<file path="src/rtl/mem_access_unit.sv">
// mem_access_unit: handshaked load/store unit for the pipeline memory stage.
// Accepts one request at a time, drives a word-wide data-memory port with
// lane-aligned byte enables and store data, and waits up to MAX_WAIT cycles
// for mem_ack. Load data is shifted down and sign/zero-extended. Misaligned
// addresses, illegal funct3, timeouts and upstream halts end in a sticky
// HALTED state that only rst leaves.
//
// Ports:
//   clk, rst                 clock, async active-high reset
//   req_valid / req_ready    request handshake (ready only in IDLE)
//   req_is_load/is_store     opcode decode
//   req_funct3, req_addr     access size/sign and effective address
//   req_wdata, req_halt_in   store data, upstream halt
//   mem_req/we/addr/be/wdata data-memory request (registered)
//   mem_ack, mem_rdata       memory completion and read word
//   rsp_valid/rdata/halt/cause  one-cycle response
module mem_access_unit #(
    parameter int unsigned XLEN     = 32,
    parameter int unsigned MAX_WAIT = 15
) (
    input  logic              clk,
    input  logic              rst,
    input  logic              req_valid,
    output logic              req_ready,
    input  logic              req_is_load,
    input  logic              req_is_store,
    input  logic [2:0]        req_funct3,
    input  logic [XLEN-1:0]   req_addr,
    input  logic [XLEN-1:0]   req_wdata,
    input  logic              req_halt_in,
    output logic              mem_req,
    output logic              mem_we,
    output logic [XLEN-1:0]   mem_addr,
    output logic [XLEN/8-1:0] mem_be,
    output logic [XLEN-1:0]   mem_wdata,
    input  logic              mem_ack,
    input  logic [XLEN-1:0]   mem_rdata,
    output logic              rsp_valid,
    output logic [XLEN-1:0]   rsp_rdata,
    output logic              rsp_halt,
    output logic [1:0]        rsp_cause
);

    localparam int unsigned NB = XLEN / 8;
    localparam int unsigned OW = $clog2(NB);
    localparam int unsigned CW = 8;

    localparam logic [1:0] CAUSE_NONE    = 2'b00;
    localparam logic [1:0] CAUSE_MISAL   = 2'b01;
    localparam logic [1:0] CAUSE_ILLEGAL = 2'b10;
    localparam logic [1:0] CAUSE_TIMEOUT = 2'b11;

    typedef enum logic [1:0] {S_IDLE, S_WAIT, S_RESP, S_HALTED} state_t;

    state_t          r_state;
    logic            r_req_ready;
    logic            r_mem_req;
    logic            r_mem_we;
    logic [XLEN-1:0] r_mem_addr;
    logic [NB-1:0]   r_mem_be;
    logic [XLEN-1:0] r_mem_wdata;
    logic [OW-1:0]   r_off;
    logic [2:0]      r_funct3;
    logic            r_is_load;
    logic [CW-1:0]   r_wait_cnt;
    logic            r_rsp_valid;
    logic [XLEN-1:0] r_rsp_rdata;
    logic            r_rsp_halt;
    logic [1:0]      r_rsp_cause;

    logic [OW-1:0]   w_off;
    logic [2:0]      w_off3;
    logic            w_mem_op;
    logic            w_illegal;
    logic            w_misaligned;
    logic [NB-1:0]   w_size_mask;
    logic [XLEN-1:0] w_rshift;
    logic [XLEN-1:0] w_load_ext;

    assign w_off    = req_addr[OW-1:0];
    assign w_off3   = 3'(w_off);
    assign w_mem_op = req_is_load | req_is_store;

    // funct3 legality; dword forms exist only on a 64-bit datapath
    always_comb begin
        w_illegal = 1'b0;
        if (req_is_load && req_is_store) begin
            w_illegal = 1'b1;
        end else if (req_is_load) begin
            case (req_funct3)
                3'b000, 3'b001, 3'b010, 3'b100, 3'b101: w_illegal = 1'b0;
                3'b011, 3'b110:                         w_illegal = (XLEN != 64);
                default:                                w_illegal = 1'b1;
            endcase
        end else if (req_is_store) begin
            case (req_funct3)
                3'b000, 3'b001, 3'b010: w_illegal = 1'b0;
                3'b011:                 w_illegal = (XLEN != 64);
                default:                w_illegal = 1'b1;
            endcase
        end
    end

    // Alignment check and lane mask by access size
    always_comb begin
        w_misaligned = 1'b0;
        w_size_mask  = NB'(8'h01);
        case (req_funct3[1:0])
            2'b00: begin
                w_misaligned = 1'b0;
                w_size_mask  = NB'(8'h01);
            end
            2'b01: begin
                w_misaligned = w_off3[0];
                w_size_mask  = NB'(8'h03);
            end
            2'b10: begin
                w_misaligned = (w_off3[1:0] != 2'b00);
                w_size_mask  = NB'(8'h0F);
            end
            default: begin
                w_misaligned = (w_off3 != 3'b000);
                w_size_mask  = NB'(8'hFF);
            end
        endcase
    end

    // Bring the addressed lane down to bit 0, then extend by size/sign
    assign w_rshift = mem_rdata >> {r_off, 3'b000};

    always_comb begin
        w_load_ext = w_rshift;
        case (r_funct3[1:0])
            2'b00: begin
                if (r_funct3[2]) w_load_ext = XLEN'(w_rshift[7:0]);
                else             w_load_ext = XLEN'($signed(w_rshift[7:0]));
            end
            2'b01: begin
                if (r_funct3[2]) w_load_ext = XLEN'(w_rshift[15:0]);
                else             w_load_ext = XLEN'($signed(w_rshift[15:0]));
            end
            2'b10: begin
                if (r_funct3[2]) w_load_ext = XLEN'(w_rshift[31:0]);
                else             w_load_ext = XLEN'($signed(w_rshift[31:0]));
            end
            default: w_load_ext = w_rshift;
        endcase
    end

    // Control FSM; every output is a register updated here
    always_ff @(posedge clk or posedge rst) begin
        if (rst) begin
            r_state     <= S_IDLE;
            r_req_ready <= 1'b1;
            r_mem_req   <= 1'b0;
            r_mem_we    <= 1'b0;
            r_mem_addr  <= '0;
            r_mem_be    <= '0;
            r_mem_wdata <= '0;
            r_off       <= '0;
            r_funct3    <= '0;
            r_is_load   <= 1'b0;
            r_wait_cnt  <= '0;
            r_rsp_valid <= 1'b0;
            r_rsp_rdata <= '0;
            r_rsp_halt  <= 1'b0;
            r_rsp_cause <= CAUSE_NONE;
        end else begin
            case (r_state)
                S_IDLE: begin
                    if (req_valid) begin
                        r_req_ready <= 1'b0;
                        r_off       <= w_off;
                        r_funct3    <= req_funct3;
                        r_is_load   <= req_is_load;
                        r_rsp_rdata <= '0;
                        if (req_halt_in || !w_mem_op || w_illegal || w_misaligned) begin
                            // no memory access: answer next cycle
                            r_state     <= S_RESP;
                            r_rsp_valid <= 1'b1;
                            if (req_halt_in) begin
                                r_rsp_halt  <= 1'b1;
                                r_rsp_cause <= CAUSE_NONE;
                            end else if (!w_mem_op) begin
                                r_rsp_halt  <= 1'b0;
                                r_rsp_cause <= CAUSE_NONE;
                            end else if (w_illegal) begin
                                r_rsp_halt  <= 1'b1;
                                r_rsp_cause <= CAUSE_ILLEGAL;
                            end else begin
                                r_rsp_halt  <= 1'b1;
                                r_rsp_cause <= CAUSE_MISAL;
                            end
                        end else begin
                            r_state     <= S_WAIT;
                            r_mem_req   <= 1'b1;
                            r_mem_we    <= req_is_store;
                            r_mem_addr  <= {req_addr[XLEN-1:OW], {OW{1'b0}}};
                            r_mem_be    <= w_size_mask << w_off;
                            r_mem_wdata <= req_wdata << {w_off, 3'b000};
                            r_wait_cnt  <= CW'(1);
                        end
                    end
                end
                S_WAIT: begin
                    // ack wins over a timeout in the same cycle
                    if (mem_ack || (r_wait_cnt == CW'(MAX_WAIT))) begin
                        r_state     <= S_RESP;
                        r_mem_req   <= 1'b0;
                        r_mem_we    <= 1'b0;
                        r_mem_addr  <= '0;
                        r_mem_be    <= '0;
                        r_mem_wdata <= '0;
                        r_rsp_valid <= 1'b1;
                        if (mem_ack) begin
                            r_rsp_rdata <= r_is_load ? w_load_ext : '0;
                            r_rsp_halt  <= 1'b0;
                            r_rsp_cause <= CAUSE_NONE;
                        end else begin
                            r_rsp_rdata <= '0;
                            r_rsp_halt  <= 1'b1;
                            r_rsp_cause <= CAUSE_TIMEOUT;
                        end
                    end else begin
                        r_wait_cnt <= r_wait_cnt + CW'(1);
                    end
                end
                S_RESP: begin
                    r_rsp_valid <= 1'b0;
                    r_rsp_rdata <= '0;
                    r_rsp_halt  <= 1'b0;
                    r_rsp_cause <= CAUSE_NONE;
                    if (r_rsp_halt) begin
                        r_state <= S_HALTED;
                    end else begin
                        r_state     <= S_IDLE;
                        r_req_ready <= 1'b1;
                    end
                end
                S_HALTED: begin
                    r_state <= S_HALTED;
                end
                default: begin
                    r_state     <= S_IDLE;
                    r_req_ready <= 1'b1;
                end
            endcase
        end
    end

    assign req_ready = r_req_ready;
    assign mem_req   = r_mem_req;
    assign mem_we    = r_mem_we;
    assign mem_addr  = r_mem_addr;
    assign mem_be    = r_mem_be;
    assign mem_wdata = r_mem_wdata;
    assign rsp_valid = r_rsp_valid;
    assign rsp_rdata = r_rsp_rdata;
    assign rsp_halt  = r_rsp_halt;
    assign rsp_cause = r_rsp_cause;

endmodule
</file>
<file path="config.mk">
export PLATFORM = asap7
export DESIGN_NAME = mem_access_unit
export DESIGN_NICKNAME = d
export VERILOG_FILES = /design/src/rtl/mem_access_unit.sv
export SDC_FILE = /design/constraint.sdc
export NUM_CORES = 1
export LEC_CHECK = 0
export ABC_AREA = 1
export BUFFER_PORTS_ARGS = -buffer_cell BUFx2_ASAP7_75t_R
export CAP_MARGIN = 15
export CORE_ASPECT_RATIO = 1.75
export CORE_MARGIN = 1.2
export CORE_UTILIZATION = 55
export CORNER = BC
export DETAILED_ROUTE_END_ITERATION = 10
export GPL_TIMING_DRIVEN = 1
export PLACE_DENSITY = 0.82
export SLEW_MARGIN = 20
export SYNTH_ARGS = -nofsm -noshare
export SYNTH_HDL_FRONTEND = slang
export SYNTH_SLANG_ARGS = --single-unit
export TNS_END_PERCENT = 100
</file>
<file path="constraint.sdc">
# times in ps, capacitances in fF
create_clock -name clk -period 700 [get_ports clk]
set_input_delay 140 -clock clk [delete_from_list [all_inputs] [get_ports clk]]
set_output_delay 140 -clock clk [all_outputs]
set_load 0.5 [all_outputs]
</file>
Yosys cells after proc, flatten, opt, wreduce, memory -nomap -nowiden:

Index checks and enable logic that the tools add are counted.
W data, S select, Z words.

* shift-type cells: 3
* eq/ne operators: 17
* reductions and logical operators: 24
* add/sub/neg operators: 1
* bitwise operators: 1
* multiplexer cells: 64

Operators by type and width (number)
* $mux W32: 11
* $pmux W32 S2: 3
* $pmux W32 S3: 1
* $shl A32 B5 Y32: 1
* $shr A32 B5 Y32: 1
* $mux W8: 3
* $mux W2: 11
* $mux W1: 21
* $pmux W4 S2: 2
* $pmux W8 S2: 1
* $mux W4: 3
* $ne A2 B2 Y1 const B: 6
* $reduce_and A4 Y1: 3
* $pmux W1 S3: 3
* $add A8 B1 Y8 const B: 1
* $eq A8 B4 Y1 const B: 1
* $pmux W2 S4: 1
* $eq A2 B1 Y1 const B: 3
* $eq A2 B2 Y1 const B: 3
* $eq A3 B3 Y1 const B: 2
* $logic_not A2 Y1: 3
* $pmux W1 S2: 3
* $pmux W2 S3: 1
* $reduce_and A3 Y1: 2
* 13 further kinds: 20

* logic and storage cells: 125
* register bits: 123
* output and inout bits: 107

Depth between registers and ports, before layout:

Gate-level depths: netlist of run 1.

* depth after elaboration: 12
* mapped depth: 10
* mapped depth without buffers: 9

Worst setup path before layout of run 1:

OpenSTA, ideal clock, no wires.

* path type: in2reg
* from: input port req_addr[0]
* to: register r_mem_wdata[17], in the netlist mem_wdata[17]
* path slack: 371.9 ps
* stages on the path: 9
* data arrival time: 313.1 ps
* library setup time: 15.0 ps
* path through: BUFx2 NOR2x1 NOR2x1 AOI211x1 AOI21x1 BUFx2 BUFx3 OAI21x1 NAND2x1

* word-level cells in the longest chain between the ends: 5

Ends and longest elaborated chain
* start, declared: line 28 `input logic [XLEN-1:0] req_addr,`
* branches (longest 5 deep; another with $shl A32 B5 Y32)
* end signal, assigned: line 200 `r_mem_wdata <= req_wdata << {w_off, 3'b000};`
* end, declared: line 61 `logic [XLEN-1:0] r_mem_wdata;`

Parallel ways; which one is timed is not known. The select of a mux whose other input is x is not followed.
A chain may end at the register's enable or synchronous reset.

Worst setup path in the final report of run 1:

* from: register r_off[0]
* to: register r_rsp_rdata[26], in the netlist rsp_rdata[26]

* word-level cells in the longest chain between the ends: 7

Ends and longest elaborated chain
* start, declared: line 62 `logic [OW-1:0] r_off;`
* start signal, assigned: line 173 `r_off <= w_off;`
* $shr A32 B5 Y32 *: line 129 `assign w_rshift = mem_rdata >> {r_off, 3'b000};`
* $mux W32, on equally long branches: line 135, 139
* $pmux W32 S2 *: line 133 `case (r_funct3[1:0])`
* $mux W32 *: line 216 `r_rsp_rdata <= r_is_load ? w_load_ext : '0;`
* $mux W32 *: line 215 `if (mem_ack) begin`
* $mux W32 *: line 207 `if (mem_ack || (r_wait_cnt == CW'(MAX_WAIT))) begin`
* $pmux W32 S3 *: line 169 `case (r_state)`
* end signal, assigned: line 216
* end, declared: line 67 `logic [XLEN-1:0] r_rsp_rdata;`

Mark *: on every way between the ends. The rest lies on a longest branch, timed or not. The select of a mux whose other input is x is not followed.

==> results by group, run 1 <==
Placement
  • DP Cell Count: 1372
  • Final HPWL DP: 2200 um
  • IO Port Bufs: 210
  • Gpl congestion: 0.577
  • Placed Area: 138 um^2

Worst setup path
  • CP required: 746 ps
  • Crit path launch type: flop
  • WS Path Type: reg2reg
  • Crit-path max FO: 38
  • Arrival @ worst endpoint: 438 ps
  • Critical path's largest stage delay: 127 ps
  • CP Capture Type: flop
  • FF-to-FF path depth: 6
  • Critical path's slowest cell: INVx1
  • CP cell instances: INVx1 > OA21x2 > OAI21x1 > NAND2x1 > OAI21x1 > NAND2x1

Drt
  • Routed wl M4: 285 um
  • Drt wl/cell: 2.00 um
  • Total vias in the final route: 9035
  • Drt pass-1 iters: 4
  • Post-Route WL: 2810 um
  • DR WL M3: 1560 um
  • Vias per cell: 6.44
  • Wire length on M2: 849 um
  • Antenna Nets Post-Route: 0
  • DRC: 0
  • Initial drt markers: 135

STA
  • Fin Hold WS: 38.2 ps
  • Tmin final: 391 ps
  • # setup viols final: 0
  • FMAX: 2560 MHz
  • Crit share post-route: 0.559
  • Fin. max-slew vios: 0
  • Worst-Margin Slew: 215 ps
  • Setup TNS: 0 ps
  • Final hold violation count: 0
  • RSZ-0062 raised after global routing: no
  • Worst clock skew: 3.30 ps
  • Slew headroom: 0.329

Floorplanning
  • DIE AREA: 289 um^2
  • Die X: 13.4 um
  • I/O pins: 213
  • Row count: 70
  • Initial core utilization: 0.563
  • Core Box Area: 206 um^2
  • Height of the die: 21.6 um

Clocking
  • Clock root buffer: BUFx4
  • CTS clk-pin slew, worst paths: 11 ps
  • CTS resizes: 0
  • Worst-skew pair later-pin latency: 61 ps
  • H-Tree Depth: 4
  • Buffers from clock root to sink, at most: 2
  • Setup bufs post-CTS: 0
  • Clock sinks: 121
  • CTS Hold Bufs: 0
  • CTS tree: done
  • CTS buffer count: 17

Global route
  • First-pass GRT wire length: 4420 um
  • Vias in the first global route: 8575
  • Congestion Overflow GR: 0
  • Maximum number of pins on one net before global-route repair: 71
  • GR Util All Layers: 0.120

Power
  • PwrDens: 10400 nW/um^2
  • Worst IR Drop VDD: 5.60 mV
  • Pleak: 73.3 nW
  • Total power: 1.49 mW

Logic synthesis
  • Top cell type's share of synthesized area: 0.395
  • Post-synth ARST share: 1.00
  • Most frequent cell after synthesis: NAND2x1
  • Cells after Synth: 944
  • Synth warn: 1
  • Most area-consuming cells after synthesis: DFFASRHQNx1, NAND2x1, OAI21x1
  • Post-Syn Area: 116 um^2
  • Synthesized area per cell: 0.123 um^2
  • Yosys reg bits: 121
  • Synth Flop Type: DFFASRHQNx1
  • Synth top cells by count: NAND2x1, INVx1, DFFASRHQNx1
  • Seq/Total Area, Yosys: 0.395
  • Yosys top cell by area: DFFASRHQNx1
  • Distinct cell type count after synthesis: 23

Final layout
  • Nets: 1357
  • Finished Cell Area: 144 um^2
  • Antenna cells: 0
  • Final std cells w/o fill: 1404
  • FILL cells: 1204
  • Area growth syn-to-layout: 23.7%
  • Layout cell share with drive strength beyond 1: 0.292

Worst hold path
  • Worst Hold Depth: 1
  • Hold Crit Class: reg2reg

Job
  • Max Cap Violations: 0

Status
  • Status: complete, no violations
## worst max-delay path, delay by kind of cell, from the launching register on
| family | cells | cell delay, ps |
|---|---|---|
| simple gates | 2 | 68 |
| compound gates | 3 | 68 |
| flops | 1 | 97 |
| buf+inv | 1 | 127 |
## stage by stage
stage               worst slack [ps]   util
floorplan                        245      -
global placement                 253  0.667
detailed placement               310  0.671
CTS                              315  0.696
global route                     296  0.696
finish                           309  0.696
## metal layers
layer | GRT usage | vias up | share of wire
M4 | 0.0357 | 95 | 0.10
M6 | 0 | 0 | 0
M3 | 0.273 | 569 | 0.56
M7 | 0 | - | 0
M1 | - | 3428 | -
M2 | 0.234 | 4943 | 0.30
M5 | 0.0354 | 0 | 0.038
## power by group
group / leakage, nW / switching [mW] / internal (mW) / total [mW]
Combinational: 55.7 / 0.480 / 0.318 / 0.798
Clock: 4.55 / 0.122 / 0.168 / 0.290
Sequential: 13.0 / 0.0545 / 0.344 / 0.399
## kinds of logic after synthesis
family	Yosys count	synth area share
AO/OA/AOI/OAI	245	0.228
XOR/XNOR	2	0.00276
other	2	0.000754
AND/OR/NAND/NOR	362	0.278
buffers and inverters	212	0.0950
flip-flops	121	0.395
## registers in the layout, indices dropped and copies added, names as in the netlist
signal	count
mem_wdata	32
rsp_rdata	32
mem_addr	30
r_wait_cnt	8
mem_be	4
r_funct3	3
r_off	2
r_state	2
rsp_cause	2
mem_req	1
mem_we	1
r_is_load	1
req_ready	1
rsp_halt	1
rsp_valid	1
## final cells by class
type / instances / area, um^2 / area share
inverter: 156 / 6.85 / 0.0477
clock inverter: 12 / 1.28 / 0.00894
clock buffer: 20 / 3.95 / 0.0275
sequential: 121 / 45.9 / 0.320
tie: 123 / 5.38 / 0.0375
multi-input combinational: 609 / 59.1 / 0.412
timing repair buffer: 223 / 17.0 / 0.118
tap: 140 / 4.08 / 0.0284
## worst paths after layout
kind | start | to | slack, ps
worst max-delay path | r_off[0] | rsp_rdata[26] | 309
worst min-delay path | rsp_rdata[15] | rsp_rdata[15] | 38
worst max register to register | r_off[0] | rsp_rdata[26] | 309
worst min register to register | rsp_rdata[15] | rsp_rdata[15] | 38
max in group asynchronous | rst | req_ready | 505
min in group asynchronous | rst | rsp_rdata[24] | 95
## cells in the final DEF (no fill, tap or decap), types with 5 or more instances in the layout
| master | n |
|---|---|
| OAI21x1 | 114 |
| INVx1 | 155 |
| TIEHIx1 | 121 |
| BUFx3 | 9 |
| AO22x1 | 17 |
| INVx3 | 6 |
| NAND3x1 | 6 |
| NOR2x1 | 43 |
| BUFx2 | 210 |
| AOI21x1 | 10 |
| AO21x1 | 63 |
| OA21x2 | 39 |
| INVx5 | 5 |
| AND2x2 | 69 |
| NAND2x1 | 204 |
| DFFASRHQNx1 | 121 |
| AND3x1 | 35 |
| BUFx10 | 17 |
No activity file was read; power rests on OpenSTA's default activity.
==> inputs of run 2 (changes only) <==
- CORE_UTILIZATION: 55 -> 50
- PLACE_DENSITY: 0.82 -> 0.79
- clock period: 700 -> 360 ps (I/O delays scaled with it)
==> run 2 against run 1 <==
Net effect: die area rose by 8.5%; utilization fell by 6.1 points; clock power rose by 120%; combinational power rose by 99%; sequential power rose by 90%; final area rose by 1.1%; routed wire length rose by 1.7%; critical path type unchanged; critical endpoint is now mem_wdata[1]; largest cell class unchanged; largest power group unchanged.
==> results by group, run 2 (synthesis gave the netlist of run 1 again) <==
STA
  • Fin. max-slew vios: 0 (unchanged)
  • Tmin final: 273 ps (-119 ps)
  • Worst-Margin Slew: 159 ps (-55.5 ps)
  • Setup TNS: 0 ps (unchanged)
  • FMAX: 3670 MHz (+43%)
  • Slew headroom: 0.502 (+0.173)
  • RSZ-0062 raised after global routing: no
  • Crit share post-route: 0.758 (+0.199)
  • Worst clock skew: 3.57 ps (+0.272 ps)
  • # setup viols final: 0 (unchanged)
  • Final hold violation count: 0 (unchanged)

Worst setup path
  • Reg2reg end: mem_wdata[1]
  • Most common cell on crit path: OAI21x1
  • FF-to-FF path depth: 7 (+1)
  • R2r startpoint: r_state[0]
  • Crit path launch type: flop
  • Buffers & Inverters on Critical Path: 2 (+1)
  • Critical path's top delay family: simple AND/OR/NAND/NOR gates
  • CP required: 407 ps (-340 ps)
  • CP cell instances: INVx1 > AND3x1 > OAI21x1 > NAND2x2 > BUFx24 > OAI21x1 > NAND2x1
  • Crit-path max FO: 70 (+84%)
  • CP Capture Type: flop
  • WS Path Type: reg2reg
  • Critical path's slowest cell: DFFASRHQNx1
  • Arrival @ worst endpoint: 320 ps (-118 ps)
  • Flop-to-flop setup slack: 87 ps (-221 ps)
  • Critical path's largest stage delay: 55 ps (-72 ps)

Power
  • Worst IR Drop VDD: 6.39 mV (+14%)
  • Pleak: 74.7 nW (+1.9%)
  • PwrDens: 20600 nW/um^2 (+98%)

Global route
  • Vias in the first global route: 8608 (+0.38%)
  • M2 Track Usage GR: 0.214 (-0.0197)
  • GR Util All Layers: 0.113 (-0.00661)
  • Most used routing layer: M3
  • GR Util M3: 0.250 (-0.0223)
  • Maximum number of pins on one net before global-route repair: 71 (unchanged)
  • GRT M4 Usage: 0.0414 (+0.00574)
  • First-pass GRT wire length: 4440 um (+0.59%)
  • Congestion Overflow GR: 0 (unchanged)

Placement
  • Final HPWL DP: 2240 um (+1.9%)
  • Gpl congestion: 0.597 (+3.5%)
  • IO Port Bufs: 210 (unchanged)

Final layout
  • Commonest cells after routing, fill and taps aside: BUFx2, NAND2x1, INVx1
  • Antenna cells: 0 (unchanged)
  • Commonest non-fill, non-tap cell in the layout: BUFx2
  • Area growth syn-to-layout: 25.1%
  • Nets: 1366 (+0.66%)
  • Layout cell share with drive strength beyond 1: 0.297 (+0.00501)
  • Fin util: 0.635 (-0.0615)

Drt
  • Drt pass-1 iters: 4 (unchanged)
  • Vias per cell: 6.38 (-0.80%)
  • Antenna Nets Post-Route: 0 (unchanged)
  • DRC: 0 (unchanged)
  • Initial drt markers: 143 (+5.9%)
  • Total vias in the final route: 9071 (+0.40%)
  • Drt wl/cell: 2.01 um (+0.49%)
  • Post-Route WL: 2850 um (+1.7%)

Floorplanning
  • Row count: 74 (+5.7%)
  • Die X: 13.9 um (+4.0%)
  • Height of the die: 22.6 um (+4.3%)
  • I/O pins: 213 (unchanged)
  • Core Box Area: 229 um^2 (+11%)
  • Initial core utilization: 0.507 (-0.0555)
  • DIE AREA: 314 um^2 (+8.5%)

Worst hold path
  • Hold Crit Class: in2async

Clocking
  • Clock sinks: 121 (unchanged)
  • Buffers from clock root to sink, at most: 2 (unchanged)
  • CTS Hold Bufs: 0 (unchanged)
  • CTS buffer count: 17 (unchanged)
  • CTS clk-pin slew, worst paths: 10 ps (about the same)
  • Clock root buffer: BUFx4
  • Setup bufs post-CTS: 0 (unchanged)
  • Worst-skew pair later-pin latency: 62 ps (about the same)
  • CTS resizes: 0 (unchanged)
  • CTS tree: done
  • H-Tree Depth: 4 (unchanged)

Job
  • Max Cap Violations: 0 (unchanged)

Status
  • Status: complete, no violations
==> run 2: cell types whose count changed in the layout (fill, tap and decap cells not counted), moves of 3 or more <==
cell    before  now
INVx3        6    3
BUFx8        2    8
INVx5        5    0
BUFx6f       1    5
BUFx3        9   16
==> run 2: report_power, final <==
group,switching [mW],internal (mW),leakage (nW)
Combinational,0.959,0.632,56.3
Sequential,0.0878,0.670,13.0
Clock,0.210,0.424,5.32
Total,1.26,1.73,74.7
==> run 2: how the worst max path moves through the flow <==
stage | to | slack (ps) | startpoint | cells after the start
after floorplan | mem_wdata[17] | 100 | req_addr[0] | 9
after global placement | mem_be[1] | 82 | req_addr[0] | 9
after detailed placement | mem_be[3] | 80 | req_addr[0] | 9
after CTS | rsp_rdata[27] | 92 | r_off[1] | 7
after global routing | rsp_rdata[26] | 79 | r_off[1] | 7
final | mem_wdata[1] | 87 | r_state[0] | 7
==> run 2: layout make-up <==
cell class                 instances  area [um^2]
inverter                         156         6.85
tie                              123         5.38
timing repair buffer             232         17.9
tap                              148         4.32
multi-input combinational        609         59.1
clock buffer                      29         5.54
clock inverter                     3        0.233
fill                            1349         83.6
sequential                       121         45.9
==> run 2: per-stage QoR <==
step | hold slack, ps | power (mW) | instances | instance area (um^2) | setup slack (ps)
floorplan | 36.8 | 2.02 | 1065 | 121 | 99.9
global placement | 38.1 | 2.34 | 1389 | 139 | 82.0
detailed placement | 38.5 | 2.36 | 1389 | 139 | 80.4
CTS | 19.0 | 3.00 | 1421 | 145 | 91.6
global route | 14.4 | 3.09 | 1421 | 145 | 78.5
finish | 16.7 | 2.98 | 1421 | 145 | 87.3
==> run 2: worst register-to-register path, delay by kind of cell (launching register included) <==
| kind | cells | stage delay, ps |
|---|---|---|
| AOI/OAI and AO/OA | 2 | 91 |
| buffers and inverters | 2 | 44 |
| and+or+nand+nor | 3 | 67 |
| DFF | 1 | 55 |
==> run 2: per-layer routing <==
layer | up-vias | wire length (um)
M3 | 574 | 1520
M6 | 0 | 0
M2 | 4933 | 906
M5 | 2 | 132
M7 | - | 0
M4 | 116 | 293
M1 | 3446 | -
==> inputs of run 3 (changes only) <==
- ABC_AREA: 1 -> 0
- CORE_UTILIZATION: 50 -> 54
- PLACE_DENSITY: 0.79 -> 0.83
- clock period: 360 -> 270 ps (I/O delays scaled with it)
==> run 3 against run 2 <==
Net effect: die area fell by 20%; combinational power fell by 26%; count of clock-buffer cells in the layout fell by 3; fmax rose by 6.8%; sequential power rose by 45%; register-to-register slack got worse by 73 ps.
==> results by group, run 3 <==
Logic synthesis
  • Seq/Total Area, Yosys: 0.477 (+0.0818)
  • Synth Flop Type: DFFASRHQNx1
  • Synthesized area per cell: 0.134 um^2 (+9.2%)
  • Most area-consuming cells after synthesis: DFFASRHQNx1, AO21x1, INVx1
  • Distinct cell type count after synthesis: 31 (+35%)
  • Yosys reg bits: 121 (unchanged)
  • Most frequent cell after synthesis: INVx1
  • Synth top cells by count: INVx1, AO21x1, DFFASRHQNx1
  • Synth warn: 1 (unchanged)
  • Cells after Synth: 716 (-24%)
  • Post-Syn Area: 96.1 um^2 (-17%)
  • Top cell type's share of synthesized area: 0.477 (+0.0818)
  • Yosys top cell by area: DFFASRHQNx1
  • Post-synth ARST share: 1.00 (unchanged)

Final layout
  • Nets: 1153 (-16%)
  • Area growth syn-to-layout: 30.1%
  • Commonest cells after routing, fill and taps aside: BUFx2, INVx1, AO21x1
  • Commonest non-fill, non-tap cell in the layout: BUFx2
  • FILL cells: 980 (-27%)
  • Antenna cells: 0 (unchanged)
  • Layout cell share with drive strength beyond 1: 0.367 (+0.0698)
  • Final std cells w/o fill: 1186 (-17%)

Drt
  • Routed wl M4: 304 um (+3.8%)
  • Drt pass-1 iters: 6 (+2)
  • DRC: 0 (unchanged)
  • Wire length on M2: 702 um (-23%)
  • Drt wl/cell: 2.10 um (+4.7%)
  • DR WL M3: 1310 um (-14%)
  • Vias per cell: 6.74 (+5.5%)
  • Post-Route WL: 2490 um (-13%)
  • Total vias in the final route: 7990 (-12%)
  • Max Used Layer: M5
  • Antenna Nets Post-Route: 0 (unchanged)
  • Initial drt markers: 172 (+20%)

Placement
  • IO Port Bufs: 210 (unchanged)
  • DP Cell Count: 1156 (-17%)
  • Final HPWL DP: 1940 um (-13%)
  • DP Worst Slack: 14.4 ps (-65.9 ps)
  • Gpl congestion: 0.558 (-6.6%)

Worst setup path
  • Critical path's slowest cell: DFFASRHQNx1
  • Setup crit start: r_wait_cnt[2]
  • Buffers & Inverters on Critical Path: 2 (unchanged)
  • Critical path's top delay family: simple AND/OR/NAND/NOR gates
  • CP cell instances: OR4x1 > OA31x2 > OR3x1 > AO21x1 > BUFx6f > BUFx6f > AO21x1
  • CP required: 325 ps (-82 ps)
  • R2r startpoint: r_wait_cnt[2]
  • Crit-path max FO: 36 (-49%)
  • WS Path Type: reg2reg
  • Arrival @ worst endpoint: 311 ps (-9 ps)
  • Crit path launch type: flop
  • Critical path's largest stage delay: 53 ps (-2 ps)
  • CP Capture Type: flop

Global route
  • GR Util All Layers: 0.121 (+0.00779)
  • First-pass GRT wire length: 3820 um (-14%)
  • Congestion Overflow GR: 0 (unchanged)
  • Vias in the first global route: 7372 (-14%)
  • Maximum number of pins on one net before global-route repair: 53 (-25%)

STA
  • RSZ-0062 raised after global routing: no
  • Worst-Margin Slew: 95.9 ps (-63.3 ps)
  • Slew headroom: 0.700 (+0.198)
  • Setup ws final: 14.5 ps (-72.7 ps)
  • Crit share post-route: 0.946 (+0.189)
  • Fin. max-slew vios: 0 (unchanged)
  • FMAX: 3910 MHz (+6.8%)
  • Worst clock skew: 4.64 ps (+1.07 ps)
  • Final hold violation count: 0 (unchanged)
  • Setup TNS: 0 ps (unchanged)
  • Tmin final: 255 ps (-17.3 ps)
  • # setup viols final: 0 (unchanged)

Floorplanning
  • Initial core utilization: 0.554 (+0.0467)
  • Height of the die: 20.1 um (-11%)
  • DIE AREA: 250 um^2 (-20%)
  • Die X: 12.5 um (-10%)
  • Core Box Area: 174 um^2 (-24%)
  • I/O pins: 213 (unchanged)
  • Row count: 64 (-14%)

Clocking
  • Buffers from clock root to sink, at most: 2 (unchanged)
  • Clock root buffer: BUFx4
  • CTS clk-pin slew, worst paths: 11 ps (about the same)
  • CTS buffer count: 17 (unchanged)
  • Worst-skew pair later-pin latency: 63 ps (about the same)
  • Setup bufs post-CTS: 0 (unchanged)
  • H-Tree Depth: 4 (unchanged)
  • Clock sinks: 121 (unchanged)
  • CTS tree: done
  • CTS Hold Bufs: 0 (unchanged)
  • CTS resizes: 0 (unchanged)

Job
  • Max Cap Violations: 0 (unchanged)

Power
  • Total power: 3.08 mW (+3.1%)
  • PwrDens: 24600 nW/um^2 (+20%)
  • Worst IR Drop VDD: 9.05 mV (+41%)
  • Pleak: 63.7 nW (-15%)

Worst hold path
  • Hold Crit Class: in2async

Status
  • Status: complete, no violations
[run 3: cell count changes after synthesis, sizes merged, moves of 10 or more]
cell	delta
NOR2	-41
OR2	+18
AND3	+26
AO21	+70
INV	-26
AO221	+18
OA21	-11
AO32	+10
BUF	-12
NAND2	-187
AND2	-14
OAI21	-109
[run 3: worst paths after layout]
| kind | endpoint | slack, ps | depth (start not counted) |
|---|---|---|---|
| hold reg to reg | mem_req | 39 | 1 |
| setup reg to reg | mem_addr[14] | 15 | 7 |
| setup / recovery | mem_addr[14] | 15 | 7 |
| min in group clk | r_funct3[2] | 12 | 2 |
| max in group asynchronous | r_is_load | 192 | 3 |
| hold / removal | mem_addr[28] | 4 | 2 |
[run 3: per-layer routing]
layer	GRT usage	vias up
M1	-	2954
M2	0.227	4207
M3	0.260	684
M4	0.0427	145
M5	0.0586	0
M6	0	0
M7	0	-
[run 3: final cells by class]
cell class	instances	area, um^2	area share
Inverter	130	5.72	0.0457
Multi-Input combinational cell	419	41.1	0.329
Sequential cell	121	45.9	0.367
Tie cell	123	5.38	0.0430
Tap cell	128	3.73	0.0298
Timing Repair Buffer	235	18.0	0.144
Clock buffer	26	5.03	0.0402
Clock inverter	4	0.321	0.00256
[run 3: kinds of logic (layout without fill, tap and decap cells)]
family,Yosys count,after routing,synth area share
AND/OR/NAND/NOR,175,175,0.162
other,2,123,0.000910
buffers and inverters,174,395,0.0943
flip-flops,121,121,0.477
AO/OA/AOI/OAI,244,244,0.266
[run 3: worst reg2reg max path: cells and delay by family, from the launching register on]
kind / cells / stage delay [ps]
buf+inv: 2 / 56
flops: 1 / 53
compound gates: 3 / 71
simple gates: 2 / 70
[run 3: where the power goes]
part           leakage, nW  internal, mW  switching, mW
registers             13.2         0.963          0.132
logic                 45.6         0.650          0.528
clock network         4.97         0.523          0.280
total                 63.7          2.14          0.941
[run 3: per-stage QoR]
| step | utilization | hold WS (ps) | instance area (um^2) |
|---|---|---|---|
| 5_1_grt | 0.721 | 0.347 | 125 |
| 4_1_cts | 0.721 | 5.29 | 125 |
| 2_1_floorplan | - | 36.9 | 101 |
| 3_5_place_dp | 0.690 | 39.3 | 120 |
| 6_report | 0.721 | 3.67 | 125 |
| 3_3_place_gp | 0.690 | 38.6 | 120 |
